--- config.mk ---
export PLATFORM = asap7
export DESIGN_NAME = ir_nec_receiver
export DESIGN_NICKNAME = d
export VERILOG_FILES = /design/src/rtl/ir_nec_receiver.sv
export SDC_FILE = /design/constraint.sdc
export NUM_CORES = 1
export LEC_CHECK = 0
export BUFFER_PORTS_ARGS = -buffer_cell BUFx3_ASAP7_75t_R
export CORE_ASPECT_RATIO = 0.6
export CORE_MARGIN = 1
export CORE_UTILIZATION = 50
export CORNER = BC
export CTS_BUF_LIST = BUFx4_ASAP7_75t_R BUFx8_ASAP7_75t_R
export DETAILED_ROUTE_END_ITERATION = 6
export MAX_ROUTING_LAYER = M5
export PLACE_DENSITY = 0.7
export SYNTH_ARGS = -nofsm -noshare
export SYNTH_HDL_FRONTEND = slang
export SYNTH_SLANG_ARGS = --single-unit
--- constraint.sdc ---
# times in ps, capacitances in fF
create_clock -name clk -period 300 [get_ports clk]
set_clock_uncertainty 20 [all_clocks]
set_input_delay 60 -clock clk [delete_from_list [all_inputs] [get_ports clk]]
set_output_delay 60 -clock clk [all_outputs]
set_load 5 [all_outputs]
--- src/rtl/ir_nec_receiver.sv ---
// NEC infrared remote decoder. It measures marks and spaces in slow ticks and queues the
// decoded {address, command} codes. Define IR_NEC_REPEAT_EN to also queue repeat codes.

module ir_nec_receiver #(
    parameter int TICK_DIV   = 1750,
    parameter int FIFO_DEPTH = 4,
    parameter int TOL_LEAD   = 40,
    parameter int TOL_BIT    = 10,
    parameter int CHECK_CMD  = 1
) (
    input  logic        clk,
    input  logic        rst,
    input  logic        ir,
    output logic [15:0] code_data,
    output logic        code_repeat,
    output logic        code_valid,
    input  logic        code_ready,
    output logic        err,
    output logic        overflow
);

    localparam int         TW      = (TICK_DIV > 1) ? $clog2(TICK_DIV) : 1;
    localparam int         PW      = (FIFO_DEPTH > 1) ? $clog2(FIFO_DEPTH) : 1;
    localparam int         CW      = PW + 1;
    localparam logic [8:0] DUR_MAX = 9'd511;
`ifdef IR_NEC_REPEAT_EN
    localparam int         EW      = 17;
`else
    localparam int         EW      = 16;
`endif

    typedef enum logic [2:0] {IDLE, LEAD_MARK, LEAD_SPACE, DATA, STOP} state_e;

    function automatic logic in_win(input logic [8:0] dur, input int nom, input int tol);
        return (int'(dur) > nom - tol) && (int'(dur) < nom + tol);
    endfunction

    logic ir0_q, ir1_q, ir2_q;
    logic rise, fall;

    always_ff @(posedge clk) begin
        // NOTE: non-blocking assignments let every stage sample the previous stage's old value.
        if (rst) begin
            ir0_q <= 1'b0;
            ir1_q <= 1'b0;
            ir2_q <= 1'b0;
        end else begin
            ir0_q <= ir;
            ir1_q <= ir0_q;
            ir2_q <= ir1_q;
        end
    end

    assign rise = !ir2_q && ir1_q;
    assign fall = ir2_q && !ir1_q;

    logic [TW-1:0] tick_q, tick_d;
    logic [8:0]    dur_q, dur_d;
    logic          clr_dur;

    always_comb begin
        tick_d = tick_q;
        dur_d  = dur_q;
        if (rise || fall || clr_dur) begin
            tick_d = '0;
            dur_d  = '0;
        end else if (tick_q == TW'(TICK_DIV - 1)) begin
            tick_d = '0;
            if (dur_q != DUR_MAX) dur_d = dur_q + 9'd1;
        end else begin
            tick_d = tick_q + TW'(1);
        end
    end

    state_e        state_q, state_d;
    logic [4:0]    bits_q, bits_d;
    logic [31:0]   word_q, word_d;
    logic          rep_q, rep_d;
    logic          err_q, err_d;
    logic          push;
    logic [15:0]   push_code;
    logic [EW-1:0] push_entry;
`ifdef IR_NEC_REPEAT_EN
    logic          push_rep;
    logic [15:0]   last_q, last_d;
    logic          last_vld_q, last_vld_d;
`endif

    always_comb begin
        // NOTE: every variable gets a default first so no path through the case infers a latch.
        state_d   = state_q;
        bits_d    = bits_q;
        word_d    = word_q;
        rep_d     = rep_q;
        err_d     = 1'b0;
        clr_dur   = 1'b0;
        push      = 1'b0;
        push_code = {word_q[31:24], word_q[15:8]};
`ifdef IR_NEC_REPEAT_EN
        push_rep   = 1'b0;
        last_d     = last_q;
        last_vld_d = last_vld_q;
`endif
        if (state_q != IDLE && dur_q == DUR_MAX) begin
            state_d = IDLE;
            err_d   = 1'b1;
        end else begin
            case (state_q)
                IDLE: begin
                    // Clearing here stops a stuck-high input from retriggering a timeout on every cycle.
                    if (ir1_q) begin
                        state_d = LEAD_MARK;
                        clr_dur = 1'b1;
                    end
                end
                LEAD_MARK: begin
                    if (fall) begin
                        if (in_win(dur_q, 257, TOL_LEAD)) begin
                            state_d = LEAD_SPACE;
                        end else begin
                            state_d = IDLE;
                            err_d   = 1'b1;
                        end
                    end
                end
                LEAD_SPACE: begin
                    if (rise) begin
                        if (in_win(dur_q, 128, TOL_LEAD)) begin
                            state_d = DATA;
                            bits_d  = '0;
                            rep_d   = 1'b0;
                        end else if (in_win(dur_q, 64, TOL_LEAD)) begin
                            state_d = STOP;
                            rep_d   = 1'b1;
                        end else begin
                            state_d = IDLE;
                            err_d   = 1'b1;
                        end
                    end
                end
                DATA: begin
                    if (fall && !in_win(dur_q, 16, TOL_BIT)) begin
                        state_d = IDLE;
                        err_d   = 1'b1;
                    end else if (rise) begin
                        if (in_win(dur_q, 16, TOL_BIT) || in_win(dur_q, 48, TOL_BIT)) begin
                            word_d = {word_q[30:0], !in_win(dur_q, 16, TOL_BIT)};
                            bits_d = bits_q + 5'd1;
                            if (bits_q == 5'd31) state_d = STOP;
                        end else begin
                            state_d = IDLE;
                            err_d   = 1'b1;
                        end
                    end
                end
                STOP: begin
                    if (fall) begin
                        state_d = IDLE;
                        if (!in_win(dur_q, 16, TOL_BIT)) begin
                            err_d = 1'b1;
                        end else if (rep_q) begin
`ifdef IR_NEC_REPEAT_EN
                            if (last_vld_q) begin
                                push      = 1'b1;
                                push_code = last_q;
                                push_rep  = 1'b1;
                            end
`endif
                        end else if (CHECK_CMD != 0 && word_q[7:0] != ~word_q[15:8]) begin
                            err_d = 1'b1;
                        end else begin
                            push = 1'b1;
`ifdef IR_NEC_REPEAT_EN
                            last_d     = {word_q[31:24], word_q[15:8]};
                            last_vld_d = 1'b1;
`endif
                        end
                    end
                end
                default: state_d = IDLE;
            endcase
        end
    end

`ifdef IR_NEC_REPEAT_EN
    assign push_entry = {push_rep, push_code};
`else
    assign push_entry = push_code;
`endif

    always_ff @(posedge clk) begin
        if (rst) begin
            state_q <= IDLE;
            bits_q  <= '0;
            word_q  <= '0;
            rep_q   <= 1'b0;
            err_q   <= 1'b0;
            tick_q  <= '0;
            dur_q   <= '0;
`ifdef IR_NEC_REPEAT_EN
            last_q     <= '0;
            last_vld_q <= 1'b0;
`endif
        end else begin
            state_q <= state_d;
            bits_q  <= bits_d;
            word_q  <= word_d;
            rep_q   <= rep_d;
            err_q   <= err_d;
            tick_q  <= tick_d;
            dur_q   <= dur_d;
`ifdef IR_NEC_REPEAT_EN
            last_q     <= last_d;
            last_vld_q <= last_vld_d;
`endif
        end
    end

    logic [EW-1:0] mem_q [FIFO_DEPTH];
    logic [EW-1:0] head;
    logic [PW-1:0] wr_ptr_q, rd_ptr_q;
    logic [CW-1:0] count_q;
    logic          ovf_q;
    logic          pop, full, do_push;

    assign pop     = code_valid && code_ready;
    assign full    = (count_q == CW'(FIFO_DEPTH));
    assign do_push = push && (!full || pop);

    always_ff @(posedge clk) begin
        if (rst) begin
            wr_ptr_q <= '0;
            rd_ptr_q <= '0;
            count_q  <= '0;
            ovf_q    <= 1'b0;
        end else begin
            if (do_push) wr_ptr_q <= wr_ptr_q + PW'(1);
            if (pop)     rd_ptr_q <= rd_ptr_q + PW'(1);
            case ({do_push, pop})
                2'b10:   count_q <= count_q + CW'(1);
                2'b01:   count_q <= count_q - CW'(1);
                default: count_q <= count_q;
            endcase
            if (push && !do_push) ovf_q <= 1'b1;
        end
    end

    // NOTE: the storage array has no reset; count_q defines occupancy and the outputs are masked when empty.
    always_ff @(posedge clk) begin
        if (do_push) mem_q[wr_ptr_q] <= push_entry;
    end

    assign head       = mem_q[rd_ptr_q];
    assign code_valid = (count_q != '0);
    assign code_data  = code_valid ? head[15:0] : 16'h0000;
`ifdef IR_NEC_REPEAT_EN
    assign code_repeat = code_valid && head[16];
`else
    assign code_repeat = 1'b0;
`endif
    assign err      = err_q;
    assign overflow = ovf_q;

endmodule

* Word-level counts from Yosys, hierarchy flattened
Memories as Yosys holds them, arrays and structs flattened. A register that Yosys moved wholly into a read port is not among the register bits. Index checks and enable logic that the tools add are counted.
Operators by class: order comparisons 10, div/mod/pow operators 0, reduce and logical (&&, ||, !) cells 35, shift operators 0, bitwise operators 3, mux-type cells 49, multipliers 0, add/sub/neg operators 7, eq/ne operators 22
Operators by type and width (count):
- $mux W3 | 10
- $mux W1 | 26
- $mux W5 | 5
- $mux W16 | 1
- $ne A2 B2 Y1 const B | 8
- $pmux W3 S5 | 1
- $logic_and A1 B1 Y1 | 12
- $add A11 B1 Y11 const B | 1
- $eq A11 B11 Y1 const B | 1
- $pmux W5 S2 | 1
- $add A9 B1 Y9 const B | 1
- $eq A9 B9 Y1 const B | 1
- $gt A9 B3 Y1 const B | 1
- $gt A9 B5 Y1 const B | 1
- $gt A9 B6 Y1 const B | 1
- $gt A9 B7 Y1 const B | 1
- $gt A9 B8 Y1 const B | 1
- $lt A9 B5 Y1 const B | 1
- $lt A9 B6 Y1 const B | 1
- $lt A9 B7 Y1 const B | 1
- $lt A9 B8 Y1 const B | 1
- $lt A9 B9 Y1 const B | 1
- $ne A9 B9 Y1 const B | 1
- $ne A8 B8 Y1 | 1
- other kinds (29) | 46
Word-level totals: bits of input ports 4, memories kept 1, memory bits (writable) 64, register bits after elaboration 73, logic and storage cells 141, latch bits 0, memory bits (read-only) 0, output and inout bits 20
Memory list:
- mem_q | depth 4, bits a word 16, read ports 1, clocked after memory_dff 1, wr ports 1, line 219 | logic [EW-1:0] mem_q [FIFO_DEPTH];

* Depth between registers and ports, before layout
depth in word-level cells 11, depth in mapped cells 9, depth with buffers taken out 6

* Least setup slack after synthesis
Ideal clock, no wire load.
kind reg-to-reg, start register dur_q[1], end memory mem_q[0][0], data arrival time 235.4 ps, setup slack 29.5 ps, stages on the path, launching flop included 9, buffers on the path 2, period minus slack after synthesis 270.5 ps, data required time 264.9 ps, cell sequence DFFHQNx1 OR3x2 AO211x2 OR4x1 BUFx3 OR5x1 BUFx6f NAND2x1 OA21x2
On the way: cells in the longest elaborated chain, start to end 9
Ends and longest elaborated chain:
- start: declaration | line 58 | logic [8:0] dur_q, dur_d;
- start signal: assignment | line 211 | dur_q <= dur_d;
- $gt A9 B3 Y1 or $lt A9 B5 Y1 (tied branches) | line 35 | return (int'(dur) > nom - tol) && (int'(dur) < nom + tol);
- $logic_and A1 B1 Y1 | line 35
- $mux W1 | line 159 | if (!in_win(dur_q, 16, TOL_BIT)) begin
- $mux W1 | line 157 | if (fall) begin
- $mux W1 | line 108 | case (state_q)
- $mux W1 (*) | line 104 | if (state_q != IDLE && dur_q == DUR_MAX) begin
- $logic_and A1 B1 Y1 (*) | line 228 | assign do_push = push && (!full || pop);
- $mux W1 (*) | line 250 | if (do_push) mem_q[wr_ptr_q] <= push_entry;
- $mux W1 (not written as such) (*) | line 250
- end: declaration | line 219
Mark *: on every way between the ends. The rest lies on a longest branch, timed or not.

* Worst setup path in the final report
start register dur_q[1], end memory mem_q[2][3]
The elaborated chain is that of the path after synthesis.

==> impl_metrics.env <==
export IMPL_fp_coreArea_sq_um=190
export IMPL_min_period_ps=295
export IMPL_synth_fp_nets=775
export IMPL_clock_path_buffers=2
export IMPL_syn_to_final_growth_pct=7.57
export IMPL_holdPathEnd="bits_q[1]"
export IMPL_crit_family="simple AND/OR/NAND/NOR gates"
export IMPL_wl_per_cell_um=1.98
export IMPL_drive_gt1_frac=0.375
export IMPL_min_period_over_period=0.983
export IMPL_die_width_um=20.1
export IMPL_htreeDepth=4
export IMPL_critical_path_max_fanout=31
export IMPL_setup_violations=0
export IMPL_worstPathRequired_ps=332
export IMPL_gp_routability_congestion=0.647
export IMPL_die_h_um=12.9
export IMPL_worst_path_buf_inv=1
export IMPL_ff2ff_path_depth=7
export IMPL_ys_types=31
export IMPL_hold_violations=0
export IMPL_timing_rr_end="mem_q[2][3]"
export IMPL_synth_cells=771
export IMPL_worstHoldPathCells=3
export IMPL_cts_root_buf="BUFx4"
export IMPL_firstDrtPassIters=4
export IMPL_fp_row_count=39
export IMPL_outcome="finished clean"
export IMPL_viasPerCell=7.57
export IMPL_multi_input_area_sq_um=49.9
export IMPL_grt_pass1_vias=6050
export IMPL_layout_cells_most_common="DFFHQNx1"
export IMPL_drv_slew=0
export IMPL_tightest_slew_ps=75.3
export IMPL_fin_nets=799
export IMPL_dp_cells=845
export IMPL_rrSetupSlack_ps=5
export IMPL_cp_slowest_cell="DFFHQNx1"
export IMPL_ys_warn_count=1
export IMPL_ys_ff_latch=139
export IMPL_yosysTopAreaCellShare=0.411
export IMPL_ant_nets=0
export IMPL_n_fill_cell=960
export IMPL_drc=0
export IMPL_hpwl_um=1200
export IMPL_final_cell_mix="DFFHQNx1 (138), NAND2x1 (117), OA21x2 (89)"
export IMPL_netlist_top_cells_area="DFFHQNx1 (41%), NAND2x1 (10%), OA21x2 (9.2%), OA211x2 (8.2%), INVx1 (3.9%)"
export IMPL_clk_pin_slew_ps=13
export IMPL_setup_worst_path_end_class="flop"
export IMPL_layout_setup_ws_ps=5.06
export IMPL_yosys_area_top_type="DFFHQNx1"
export IMPL_grt_usage=0.108
export IMPL_max_slew_margin_rel=0.765
export IMPL_io_buffer_count=22
export IMPL_ff_latch_area_sq_um=40.5
export IMPL_vias=6711
export IMPL_cts_buffers=17
export IMPL_p_leak_nw=77.0
export IMPL_stdcell_count=886
export IMPL_start_util=0.518
export IMPL_grt_pass1_wl_um=2820
export IMPL_dieArea_sq_um=259
export IMPL_cellPowerDensity_nw_per_um2=14600
export IMPL_arrival_ps=327
export IMPL_cp_start_kind="flop"
export IMPL_rsz0062_at_grt="false"
export IMPL_synth_area_sq_um=98.6
export IMPL_numClockSinks=139
export IMPL_cpPeakStageDelay_ps=52
export IMPL_placed_area_sq_um=101
export IMPL_dp_slack_ps=11.2
export IMPL_drt_initial_drc_count=176
export IMPL_avgSynthCellArea_sq_um=0.128
export IMPL_n_antenna_cell=0
export IMPL_synth_seq_area_share=0.411
export IMPL_maxCapViolCount=0
export IMPL_fmax_mhz=3390
export IMPL_cts_tree="built"
export IMPL_crit_chain="OR3x2, AO211x2, OR4x1, OR5x1, BUFx6f, NAND2x1, OA21x2"
export IMPL_wl_um=1750
export IMPL_grt_max_degree=34
export IMPL_hp_class="primary input to flop"
export IMPL_grt_ovfl_total=0
export IMPL_min_from="rst"
export IMPL_ios=24
export IMPL_ir_worst_vdd_mv=4.53
export IMPL_r2r_start="dur_q[1]"
export IMPL_design_area_sq_um=106
export IMPL_path_class="flop to flop"
export IMPL_clk_latency_ps=61
export IMPL_final_setup_tns_ps=0
[routing by layer]
layer,up-vias,track usage,wire length (um)
M5,0,0.0202,29
M2,3599,0.207,747
M6,0,-,0
M1,2672,-,-
M7,-,-,0
M3,405,0.152,789
M4,35,0.0280,184
[flip-flops by register name, indices dropped and copies added, names as in the netlist, named ones only]
name and count:
wr_ptr_q 2, tick_q 11, ir2_q 1, word_q 32, dur_q 9, ir1_q 1, bits_q 5, rd_ptr_q 2
rep_q 1, state_q 3, count_q 3, ir0_q 1, err 1, mem_q 64, overflow 1
[report_power, final]
group / total [mW] / switching (mW) / internal, mW
combinational: 0.238 / 0.134 / 0.103
sequential: 0.737 / 0.0143 / 0.723
clock: 0.579 / 0.279 / 0.300
total: 1.55 / 0.428 / 1.13
[cell type report]
cell class              instances  area share
repair buffers                 55      0.0502
clock inverters                12     0.00852
multi-input cells             494       0.470
tie cells                       1    0.000412
clock buffers                  20      0.0309
inverters                      87      0.0360
well taps                      78      0.0214
flip-flops and latches        139       0.382
[cell usage after synthesis]
cell      instances
DFFHQNx1        139
NAND2x1         117
OA21x2           89
INVx1            87
OA211x2          69
AO21x1           37
BUFx2            34
AND3x1           33
AND2x2           23
OR3x1            21
AND4x1           15
OR2x2            14
OR4x1            14
XOR2x2           13
AOI21x1          11
OAI21x1          10
BUFx3             8
BUFx6f            8
OR5x1             7
NOR2x1            5
AOI211x1          3
XNOR2x2           3
NAND3x1           2
NOR3x1            2
AO211x2           1
AO221x1           1
AO32x1            1
OA33x2            1
OR3x2             1
TIELOx1           1
XOR2x1            1
[cells by family (layout without fill, tap and decap cells)]
family | after synthesis | after routing | synth area share
AO/OA/AOI/OAI | 223 | 223 | 0.243
XOR/XNOR | 17 | 17 | 0.0278
buffers and inverters | 137 | 174 | 0.0827
flip-flops | 139 | 139 | 0.411
other | 1 | 1 | 0.000444
AND/OR/NAND/NOR | 254 | 254 | 0.235
[worst max-delay path by stage]
| stage | startpoint | end | depth (start not counted) | slack [ps] |
|---|---|---|---|---|
| 5_1_grt | flop | code_data[14] | 6 | 2 |
| 6_report | dur_q[1] | mem_q[2][3] | 7 | 5 |
| 2_1_floorplan | dur_q[1] | mem_q[0][0] | 8 | 29 |
| 3_3_place_gp | dur_q[1] | mem_q[3][1] | 7 | 18 |
| 4_1_cts | flop | code_data[3] | 5 | 3 |
| 3_5_place_dp | dur_q[1] | mem_q[2][3] | 7 | 11 |
[tightest hold or removal path, cell delays in order]
cell,delay (ps)
BUFx2,10
BUFx3,17
AOI21x1,8
[what timing repair did]
action / 4_1_cts / 5_1_grt
setup endpoints to repair: 13 / 16
setup buffers: 1 / 4
hold buffers: 2 / 1
gates resized for setup: 0 / 6
gates cloned: 0 / 1
hold endpoints to repair: 5 / 1
[metrics by stage]
step	utilization	power [mW]	hold WS (ps)
finish	0.557	1.55	2.73
global route	0.557	1.59	0.154
CTS	0.553	1.55	1.56
detailed placement	0.530	0.989	13.5
global placement	0.530	0.987	13.1
floorplan	-	0.949	12.8
(Power assumes the default switching activity.)
